$ cat config.mk
export PLATFORM = asap7
export DESIGN_NAME = spk_out_buf_flat
export DESIGN_NICKNAME = d
export VERILOG_FILES = /design/src/rtl/spk_out_buf_if.sv /design/src/rtl/spk_out_buf.sv /design/src/flat_wrapper.sv
export SDC_FILE = /design/constraint.sdc
export NUM_CORES = 1
export LEC_CHECK = 0
export ABC_AREA = 0
export ABC_CLOCK_PERIOD_IN_PS = 460
export BUFFER_PORTS_ARGS = -buffer_cell BUFx4_ASAP7_75t_R
export CORE_MARGIN = 1
export CORE_UTILIZATION = 60
export CORNER = BC
export CTS_CLUSTER_SIZE = 16
export DETAILED_ROUTE_END_ITERATION = 6
export HOLD_SLACK_MARGIN = 10.0
export PLACE_DENSITY = 0.77
export SYNTH_ARGS = -nofsm -noshare
export SYNTH_HDL_FRONTEND = slang
export SYNTH_SLANG_ARGS = --single-unit
$ cat constraint.sdc
# times in ps, capacitances in fF
create_clock -name clk -period 460 [get_ports clk]
set_clock_uncertainty 10 [all_clocks]
set_input_delay 0 -clock clk [delete_from_list [all_inputs] [get_ports clk]]
set_output_delay 0 -clock clk [all_outputs]
set_load 5 [all_outputs]
$ cat src/rtl/spk_out_buf_if.sv
// Router-side spike packet channel: valid/ready handshake carrying a {z,y,x} ID.
interface spk_out_buf_if #(
    parameter int SW = 24
);
    logic          spk_out_vld;
    logic [SW-1:0] spk_out_data;
    logic          spk_out_rdy;

    modport master (output spk_out_vld, output spk_out_data, input spk_out_rdy);
    modport slave  (input spk_out_vld, input spk_out_data, output spk_out_rdy);
endinterface

$ cat src/rtl/spk_out_buf.sv
// Spike output stage: buffers IDs of firing neurons, streams them to the router,
// back-pressures the controller and reports per-timestep count/done/overflow.
module spk_out_buf #(
    parameter int SW        = 24,
    parameter int DEPTH     = 16,
    parameter int AW        = 4,
    parameter int AF_MARGIN = 4,
    parameter int CW        = 16
) (
    input  logic          clk,
    input  logic          rst_n,
    input  logic          soma_spk_vld,
    input  logic          soma_spk,
    input  logic [SW-1:0] config_spk_out_neuid,
    input  logic          work_config_busy,
    input  logic          config_clear,
    output logic          spk_out_config_full,
    output logic          spk_out_done,
    output logic [CW-1:0] spk_cnt,
    output logic          spk_ovf,
    spk_out_buf_if.master spk_out
);

    localparam logic [1:0]  ST_IDLE  = 2'd0;
    localparam logic [1:0]  ST_RUN   = 2'd1;
    localparam logic [1:0]  ST_DRAIN = 2'd2;
    localparam logic [AW:0] DEPTH_C  = (AW+1)'(DEPTH);
    localparam logic [AW:0] AF_LVL_C = (AW+1)'(DEPTH - AF_MARGIN);
    localparam logic [CW-1:0] CNT_MAX_C = {CW{1'b1}};

    logic [SW-1:0] mem_q [DEPTH];
    logic [AW-1:0] wr_ptr_q, wr_ptr_d, rd_ptr_q, rd_ptr_d;
    logic [AW:0]   occ_q, occ_d;
    logic          out_vld_q, out_vld_d;
    logic [SW-1:0] out_data_q, out_data_d;
    logic          full_q, full_d;
    logic          done_q, done_d;
    logic          ovf_q, ovf_d;
    logic [CW-1:0] cnt_q, cnt_d;
    logic [1:0]    state_q, state_d;
    logic          push_s, pop_s, accept_s, empty_s;

    // Push/pop decisions and FIFO/output-register next state
    always_comb begin
        push_s     = soma_spk_vld & soma_spk;
        empty_s    = (occ_q == '0);
        pop_s      = ~empty_s & (~out_vld_q | spk_out.spk_out_rdy);
        // A full FIFO still takes a spike when an entry leaves in the same cycle
        accept_s   = push_s & ((occ_q != DEPTH_C) | pop_s);
        wr_ptr_d   = accept_s ? (wr_ptr_q + AW'(1)) : wr_ptr_q;
        rd_ptr_d   = pop_s ? (rd_ptr_q + AW'(1)) : rd_ptr_q;
        ovf_d      = ovf_q | (push_s & ~accept_s);
        out_vld_d  = out_vld_q;
        out_data_d = out_data_q;
        case ({accept_s, pop_s})
            2'b10:   occ_d = occ_q + (AW+1)'(1);
            2'b01:   occ_d = occ_q - (AW+1)'(1);
            default: occ_d = occ_q;
        endcase
        if (pop_s) begin
            out_vld_d  = 1'b1;
            out_data_d = mem_q[rd_ptr_q];
        end else if (spk_out.spk_out_rdy) begin
            out_vld_d  = 1'b0;
        end else begin
            out_vld_d  = out_vld_q;
        end
        full_d = (occ_d >= AF_LVL_C);
    end

    // Timestep FSM, done pulse and saturating spike counter
    always_comb begin
        state_d = state_q;
        done_d  = 1'b0;
        if (accept_s && (cnt_q != CNT_MAX_C)) begin
            cnt_d = cnt_q + CW'(1);
        end else begin
            cnt_d = cnt_q;
        end
        case (state_q)
            ST_IDLE: begin
                if (work_config_busy) begin
                    state_d = ST_RUN;
                    cnt_d   = accept_s ? CW'(1) : '0;
                end else begin
                    state_d = ST_IDLE;
                end
            end
            ST_RUN: begin
                if (!work_config_busy) begin
                    state_d = ST_DRAIN;
                end else begin
                    state_d = ST_RUN;
                end
            end
            ST_DRAIN: begin
                if (work_config_busy) begin
                    state_d = ST_RUN;
                end else if (empty_s && !out_vld_q && !push_s) begin
                    state_d = ST_IDLE;
                    done_d  = 1'b1;
                end else begin
                    state_d = ST_DRAIN;
                end
            end
            default: begin
                state_d = ST_IDLE;
            end
        endcase
    end

    // Control and output registers; clear behaves exactly like reset
    always_ff @(posedge clk) begin
        if (!rst_n || config_clear) begin
            wr_ptr_q   <= '0;
            rd_ptr_q   <= '0;
            occ_q      <= '0;
            out_vld_q  <= 1'b0;
            out_data_q <= '0;
            full_q     <= 1'b0;
            done_q     <= 1'b0;
            ovf_q      <= 1'b0;
            cnt_q      <= '0;
            state_q    <= ST_IDLE;
        end else begin
            wr_ptr_q   <= wr_ptr_d;
            rd_ptr_q   <= rd_ptr_d;
            occ_q      <= occ_d;
            out_vld_q  <= out_vld_d;
            out_data_q <= out_data_d;
            full_q     <= full_d;
            done_q     <= done_d;
            ovf_q      <= ovf_d;
            cnt_q      <= cnt_d;
            state_q    <= state_d;
        end
    end

    // FIFO storage; contents are don't-care once the pointers are reset
    always_ff @(posedge clk) begin
        if (rst_n && !config_clear && accept_s) begin
            mem_q[wr_ptr_q] <= config_spk_out_neuid;
        end
    end

    assign spk_out.spk_out_vld  = out_vld_q;
    assign spk_out.spk_out_data = out_data_q;
    assign spk_out_config_full  = full_q;
    assign spk_out_done         = done_q;
    assign spk_cnt              = cnt_q;
    assign spk_ovf              = ovf_q;

endmodule

$ cat src/flat_wrapper.sv
// flat-port wrapper written by rule: the top's interface ports become plain ports
module spk_out_buf_flat 
#(
    parameter int SW        = 24,
    parameter int DEPTH     = 16,
    parameter int AW        = 4,
    parameter int AF_MARGIN = 4,
    parameter int CW        = 16
)
  (clk, rst_n, soma_spk_vld, soma_spk, config_spk_out_neuid, work_config_busy, config_clear, spk_out_config_full, spk_out_done, spk_cnt, spk_ovf, spk_out_spk_out_vld, spk_out_spk_out_data, spk_out_spk_out_rdy);
  spk_out_buf_if #(.SW(SW)) spk_out_i ();
  input  logic clk;
  input  logic rst_n;
  input  logic soma_spk_vld;
  input  logic soma_spk;
  input  logic [SW-1:0] config_spk_out_neuid;
  input  logic work_config_busy;
  input  logic config_clear;
  output logic spk_out_config_full;
  output logic spk_out_done;
  output logic [CW-1:0] spk_cnt;
  output logic spk_ovf;
  output wire logic [$bits(spk_out_i.spk_out_vld)-1:0] spk_out_spk_out_vld;
  output wire logic [$bits(spk_out_i.spk_out_data)-1:0] spk_out_spk_out_data;
  input wire logic [$bits(spk_out_i.spk_out_rdy)-1:0] spk_out_spk_out_rdy;
  assign spk_out_spk_out_vld = spk_out_i.spk_out_vld;
  assign spk_out_spk_out_data = spk_out_i.spk_out_data;
  assign spk_out_i.spk_out_rdy = spk_out_spk_out_rdy;
  spk_out_buf #(.SW(SW), .DEPTH(DEPTH), .AW(AW), .AF_MARGIN(AF_MARGIN), .CW(CW)) u_core (.clk(clk), .rst_n(rst_n), .soma_spk_vld(soma_spk_vld), .soma_spk(soma_spk), .config_spk_out_neuid(config_spk_out_neuid), .work_config_busy(work_config_busy), .config_clear(config_clear), .spk_out_config_full(spk_out_config_full), .spk_out_done(spk_out_done), .spk_cnt(spk_cnt), .spk_ovf(spk_ovf), .spk_out(spk_out_i));
endmodule
==> flow_metrics.tcl, run 1 <==
set metrics [dict create \
    status "completed" \
    hold_class "in2reg" \
    cpMaxStageDelayCell "OR3x1" \
    ys_seq_area_share_pct 42.8 \
    drt_wl_total_um 6140 \
    p_per_area_nw_per_um2 12200 \
    via_per_inst 7.63 \
    p_int_w 0.00280 \
    synthAdderAreaFrac_pct 0.0676 \
    wl_m2_um 2340 \
    dpl.hpwl_um 3430 \
    p_clk_share_pct 29.0 \
    worstPathRequired_ps 517 \
    netlist_area_um2 302 \
    maxSlewHeadroom_pct 25.5 \
    dpl_cell_area_um2 300 \
    hold_slack_ps 9.97 \
    die_area_um2 597 \
    synth_compound_area_share_pct 21.5 \
    yosysTopAreaCell "DFFHQNx1" \
    yosys_warnings 1 \
    first_pass_iters 4 \
    p_sw_share_pct 29.9 \
    synthCells 2416 \
    grt-ovfl-total 0 \
    fin_crit_ps 348 \
    leakage_nw 231 \
    crit_family "simple AND/OR/NAND/NOR gates" \
    power_switching_w 0.00119 \
    finalWeightedCongestion 0.565 \
    crit_buf_inv 2 \
    crit_type "reg2reg" \
    slowest_delay_ps 59 \
    avgSynthCellArea_um2 0.125 \
    grt_pass1_vias 18775 \
    htreeDepth 1 \
    cts_resized 0 \
    die_w_um 24.4 \
    period_share_pct 75.5 \
    hold_viol 0 \
    cts_tree "done" \
    combPwrFrac_pct 28.3 \
    wl_m4_um 679 \
    ys_types 34 \
    antenna_cells 0 \
    drc_errors 0 \
    area_growth_pct 8.35 \
    grt_pass1_wl_um 9540 \
    layout.cells.non_filler 2750 \
    drv_slew 0 \
    stdcell_area_um2 327 \
    crit_path_start_kind "flop" \
    synth_xor_area_share_pct 0.478 \
    clockBufferDepth 3 \
    io_buffers 74 \
    row_count 82 \
    routedWlPerCell_um 2.23 \
    cp.arrival_ps 405 \
    wl_m3_um 3000 \
    drt_iter0_drc 422 \
    synth_simple_gate_area_share_pct 25.7 \
    seqPwrFrac_pct 42.7 \
    grt_max_degree 99 \
    cp-end-kind "flop" \
    syn-num-nets 2448 \
    dieHeight_um 24.4 \
    clock_latency_ps 77 \
    max_cap_violations 0 \
    yosys.area.top_type_share_pct 42.8 \
    max_freq_ghz 2.88 \
    finalSetupTns_ps 0 \
    synth_ff_type "DFFHQNx1" \
    preCtsSetupSlack_ps 117 \
    cp_max_fo 20 \
    cts_sinks 443 \
    async_flop_share_pct 0 \
    path_cells "AND4x1, AO21x2, OR4x2, OR3x1, BUFx6f, NAND2x1, OA21x2, BUFx2" \
    coreArea_um2 496 \
    initial_core_util_pct 60.9 \
    clk_pin_slew_ps 15 \
    ant_nets 0 \
    rsz0062_at_grt "false" \
    ios 75 \
    worstMarginPinSlew_ps 238 \
    grt.total_usage_pct 12.2 \
    synth.area.top_cells "DFFHQNx1, NAND2x1, OA211x2, OA21x2, NOR2x1" \
    cts_buffers 31 \
    final_common_cell "DFFHQNx1" \
    synth_comb_area_leader "simple AND/OR/NAND/NOR gates" \
    cts_setup_buffers 0 \
    numPlacedInstances 2481 \
    ys_ff_latch 443 \
    vias 20971 \
    fin_ws_ps 112 \
    mostFrequentLayoutCells "DFFHQNx1, NAND2x1, INVx1, BUFx2, OA21x2" \
    ir_worst_vdd_v 0.00694 \
    drive_above_1_share_pct 33.1 \
    finalSetupViolCount 0 \
    cts-root-buf "BUFx8" \
    fin_nets 2605 \
]
## cell families after synthesis
group | Yosys count
fa+ha+maj | 1
flops | 443
compound gates | 629
buf+inv | 456
simple gates | 878
xor+xnor | 9
## per-stage QoR
step | util [%] | power, W
global route | 66.0 | 0.00409
detailed placement | 60.5 | 0.00282
CTS | 66.0 | 0.00399
global placement | 60.5 | 0.00282
finish | 66.0 | 0.00399
floorplan | - | 0.00267
## cells in the mapped netlist, drive strengths merged, types with 3 or more instances
library cell / count
INV: 251
OR4: 7
OAI21: 8
OA21: 220
DFFHQN: 443
NAND2: 426
OR3: 143
AND3: 88
NOR2: 177
OA211: 197
OR2: 11
OA22: 3
AND2: 12
XNOR2: 7
BUF: 205
OR5: 3
AOI21: 4
AND4: 4
AND5: 3
AO21: 195
## layout make-up
class,count,area (um^2)
timing repair buffer,329,27.4
inverter,251,11.0
clock buffer,44,10.5
fill,2488,169
tap,164,4.78
sequential,443,129
clock inverter,2,0.219
multi-input combinational,1517,144
## power groups by stage
| stage | registers, W | logic (W) | clock network [W] |
|---|---|---|---|
| after floorplan | 0.00173 | 0.000941 | 0 |
| after global placement | 0.00175 | 0.00107 | 0 |
| after detailed placement | 0.00175 | 0.00107 | 0 |
| after CTS | 0.00170 | 0.00112 | 0.00116 |
| after global routing | 0.00171 | 0.00117 | 0.00120 |
| final | 0.00170 | 0.00113 | 0.00116 |
## worst reg2reg max path: cells and delay by family (launching register included)
family          cells  stage delay (ps)
simple gates        4              170
compound gates      2               56
flops               1               54
buf+inv             2               48
## state kept, by name (all words and copies together), names as in the netlist
signal,cells
u_core.spk_out.spk_out_vld,1
u_core.mem_q,384
u_core.occ_q,5
u_core.state_q,2
u_core.spk_cnt,16
u_core.spk_ovf,1
u_core.spk_out_config_full,1
u_core.spk_out_done,1
u_core.wr_ptr_q,4
u_core.spk_out.spk_out_data,24
u_core.rd_ptr_q,4
## metal layers
| metal | GRT usage [%] | part of all wire [%] | vias to the layer above |
|---|---|---|---|
| M7 | 0 | 0 | - |
| M6 | 0 | 0 | 0 |
| M5 | 1.76 | 1.8 | 0 |
| M4 | 2.08 | 11 | 107 |
| M3 | 25.4 | 49 | 1261 |
| M2 | 29.9 | 38 | 11380 |
| M1 | - | - | 8223 |
## timing repair
item                                    in CTS  in global routing
endpoints found under the hold margin      443                  0
endpoints found under the setup margin       0                  0
hold buffers                               223                  0
## path summary, 6_finish.rpt
kind                                      start                       endpoint  slack [ps]  cells past startpoint
setup / recovery     u_core.occ_q[1]$_SDFF_PP0_  u_core.mem_q[15][1]$_DFFE_PP_         112                      8
hold / removal          config_spk_out_neuid[8]  u_core.mem_q[10][8]$_DFFE_PP_          10                      7
setup reg to reg     u_core.occ_q[1]$_SDFF_PP0_  u_core.mem_q[15][1]$_DFFE_PP_         112                      8
hold reg to reg   u_core.spk_cnt[15]$_SDFF_PP0_  u_core.spk_cnt[15]$_SDFF_PP0_          30                      1
No activity file was read; power rests on OpenSTA's default activity.
==> inputs of run 2 (changes only) <==
--- a/config.mk
+++ b/config.mk
@@ -5,8 +5,8 @@
 export SDC_FILE = /design/constraint.sdc
 export NUM_CORES = 1
 export LEC_CHECK = 0
-export ABC_AREA = 0
-export ABC_CLOCK_PERIOD_IN_PS = 460
+export ABC_AREA = 1
+export ABC_CLOCK_PERIOD_IN_PS = 330
 export BUFFER_PORTS_ARGS = -buffer_cell BUFx4_ASAP7_75t_R
 export CORE_MARGIN = 1
 export CORE_UTILIZATION = 60
==> constraint.sdc (replaced) <==
# times in ps, capacitances in fF
create_clock -name clk -period 330 [get_ports clk]
set_clock_uncertainty 10 [all_clocks]
set_input_delay 0 -clock clk [delete_from_list [all_inputs] [get_ports clk]]
set_output_delay 0 -clock clk [all_outputs]
set_load 5 [all_outputs]
==> flow_metrics.tcl, run 2 <==
set metrics [dict create \
    dieHeight_um 24.4 \
    clock_latency_ps 79 \
    async_flop_share_pct 0 \
    maxSlewHeadroom_pct 30.4 \
    yosysTopAreaCell "DFFHQNx1" \
    ios 75 \
    stdcell_area_um2 329 \
    fin_crit_ps 307 \
    synthMostInstantiatedCell "DFFHQNx1" \
    hp-start "config_spk_out_neuid[23]" \
    r2r-start "u_core.spk_out.spk_out_vld$_SDFFE_PP0P_" \
    synth_ff_type "DFFHQNx1" \
    regArea_um2 129 \
    netlist_area_um2 300 \
    leakage_nw 232 \
    reg2reg_to "u_core.mem_q[14][23]$_DFFE_PP_" \
    drive_above_1_share_pct 28.7 \
    drt_iter0_drc 451 \
    mostFrequentLayoutCells "DFFHQNx1, AO21x1, OA21x2, NAND2x1, INVx1" \
    die_w_um 24.4 \
    ant_nets 0 \
    grt_pass1_wl_um 11000 \
    hold_path_end "u_core.mem_q[9][23]$_DFFE_PP_" \
    fill_cells 2511 \
    status "completed" \
    p_sw_share_pct 30.9 \
    cp-end-kind "flop" \
    die_area_um2 594 \
    worstPathRequired_ps 390 \
    cp.arrival_ps 367 \
    io_buffers 74 \
    rsz0062_at_grt "false" \
    power_switching_w 0.00166 \
    ys_seq_area_share_pct 43.0 \
    finalWeightedCongestion 0.572 \
    grt_pass1_vias 19906 \
    finalSetupTns_ps 0 \
    yosys.area.top_type_share_pct 43.0 \
    cp_max_fo 26 \
    total_power_w 0.00538 \
    grt-ovfl-total 0 \
    antenna_cells 0 \
    top_register "u_core.mem_q" \
    cts-root-buf "BUFx8" \
    cts_tree "done" \
    clk_pin_slew_ps 12 \
    vias 22095 \
    p_clk_share_pct 30.8 \
    ir_worst_vdd_v 0.00841 \
    ys_ff_latch 443 \
    syn-num-nets 2417 \
    crit_path_start_kind "flop" \
    hold_buffers 194 \
    coreArea_um2 494 \
    seqPwrFrac_pct 42.6 \
    max_cap_violations 0 \
    via_per_inst 8.12 \
    hold_viol 0 \
    crit_type "reg2reg" \
    first_pass_iters 4 \
    ff2ff_path_depth 11 \
    ys_top_cells_by_count "DFFHQNx1, AO21x1, OA21x2, INVx1, NAND2x1" \
    worstMarginPinSlew_ps 223 \
    finalSetupViolCount 0 \
    cts_setup_buffers 0 \
    cts_sinks 443 \
    dpl_cell_area_um2 303 \
    p_int_w 0.00372 \
    routedWlPerCell_um 2.66 \
    synthCells 2385 \
    drc_errors 0 \
    avgSynthCellArea_um2 0.126 \
    area_growth_pct 9.49 \
    max_freq_ghz 3.26 \
    final_common_cell "DFFHQNx1" \
    multiInputGateArea_um2 144 \
    drt_wl_total_um 7230 \
    p_per_area_nw_per_um2 16400 \
    preCtsSetupSlack_ps 42.6 \
    synth.area.top_cells "DFFHQNx1, OA21x2, AO21x1, NAND2x1, AND3x1" \
    min_path_cells 8 \
    largest_reg_flops 384 \
    htreeDepth 1 \
    clockBufferDepth 3 \
    fin_ws_ps 23.1 \
    row_count 82 \
    r2r_slack_ps 23 \
    cts_buffers 31 \
    ys_types 32 \
    cts_resized 0 \
    dpl.hpwl_um 4160 \
    initial_core_util_pct 60.8 \
    hold_class "in2reg" \
    fin_nets 2577 \
    yosys_warnings 1 \
    combPwrFrac_pct 26.6 \
    period_share_pct 93.0 \
    final_util_pct 66.5 \
    drv_slew 0 \
    grt.total_usage_pct 14.5 \
    grt_max_degree 86 \
]
[run 2: cell types whose count changed after synthesis, moves of 21 or more]
cell	change
AOI21x1	+110
NAND2x1	-160
OR3x1	-136
AO21x1	+158
OA21x2	+96
AND3x1	+114
OA211x2	-197
NOR2x1	-89
OAI21x1	+39
AO21x2	-21
AO221x1	+45
[run 2: area by class of cell]
| class | instances | area share, % |
|---|---|---|
| clock buffers | 44 | 3.29 |
| clock inverters | 1 | 0.0444 |
| inverters | 269 | 3.60 |
| multi-input cells | 1470 | 43.7 |
| flip-flops and latches | 443 | 39.3 |
| well taps | 164 | 1.46 |
| repair buffers | 330 | 8.54 |
[run 2: worst max-delay path by stage]
stage,cells past startpoint,startpoint,to
after CTS,11,u_core.spk_out.spk_out_vld$_SDFFE_PP0P_,u_core.mem_q[14][23]$_DFFE_PP_
after detailed placement,11,u_core.occ_q[0]$_SDFF_PP0_,u_core.spk_out_config_full$_SDFF_PP0_
after global placement,8,u_core.occ_q[0]$_SDFF_PP0_,u_core.mem_q[15][23]$_DFFE_PP_
after global routing,11,u_core.spk_out.spk_out_vld$_SDFFE_PP0P_,u_core.mem_q[14][23]$_DFFE_PP_
after floorplan,11,u_core.occ_q[0]$_SDFF_PP0_,u_core.spk_out_config_full$_SDFF_PP0_
final,11,u_core.spk_out.spk_out_vld$_SDFFE_PP0P_,u_core.mem_q[14][23]$_DFFE_PP_
[run 2: logic make-up (layout without fill, tap and decap cells)]
kind of cell | count (synthesis) | in the layout | synth area share (%)
flops | 443 | 443 | 43.0
fa+ha+maj | 1 | 1 | 0.0680
compound gates | 866 | 866 | 29.6
simple gates | 600 | 600 | 18.0
buf+inv | 472 | 644 | 9.10
xor+xnor | 3 | 3 | 0.165
[run 2: metal layers]
metal / vias up / wire length, um / track usage (%)
M1: 8207 / - / -
M2: 11868 / 2470 / 34.8
M3: 1863 / 3530 / 30.5
M4: 154 / 1110 / 3.52
M5: 3 / 115 / 1.68
M6: 0 / 2 / 0
M7: - / 0 / 0
[run 2: per-stage QoR]
| step | hold slack (ps) | instances |
|---|---|---|
| global placement | 13.8 | 2482 |
| CTS | 10.1 | 2721 |
| finish | 12.8 | 2721 |
| detailed placement | 14.9 | 2482 |
| floorplan | -6.13 | 2385 |
| global route | 11.1 | 2721 |
[run 2: power by group through the flow]
stage	Combinational, W	Clock (W)	Sequential [W]
6_report	0.00143	0.00166	0.00229
5_1_grt	0.00148	0.00171	0.00229
4_1_cts	0.00142	0.00165	0.00229
3_5_place_dp	0.00136	0	0.00236
3_3_place_gp	0.00136	0	0.00236
2_1_floorplan	0.00113	0	0.00234
[run 2: critical path: stages (launching register included)]
cell	delay (ps)
DFFHQNx1	50
NOR2x2	12
BUFx2	19
AND2x4	16
AOI21x1	18
BUFx2	21
AND3x1	35
NAND2x1	13
BUFx3	29
NAND2x1	20
OA21x2	18
BUFx2	13
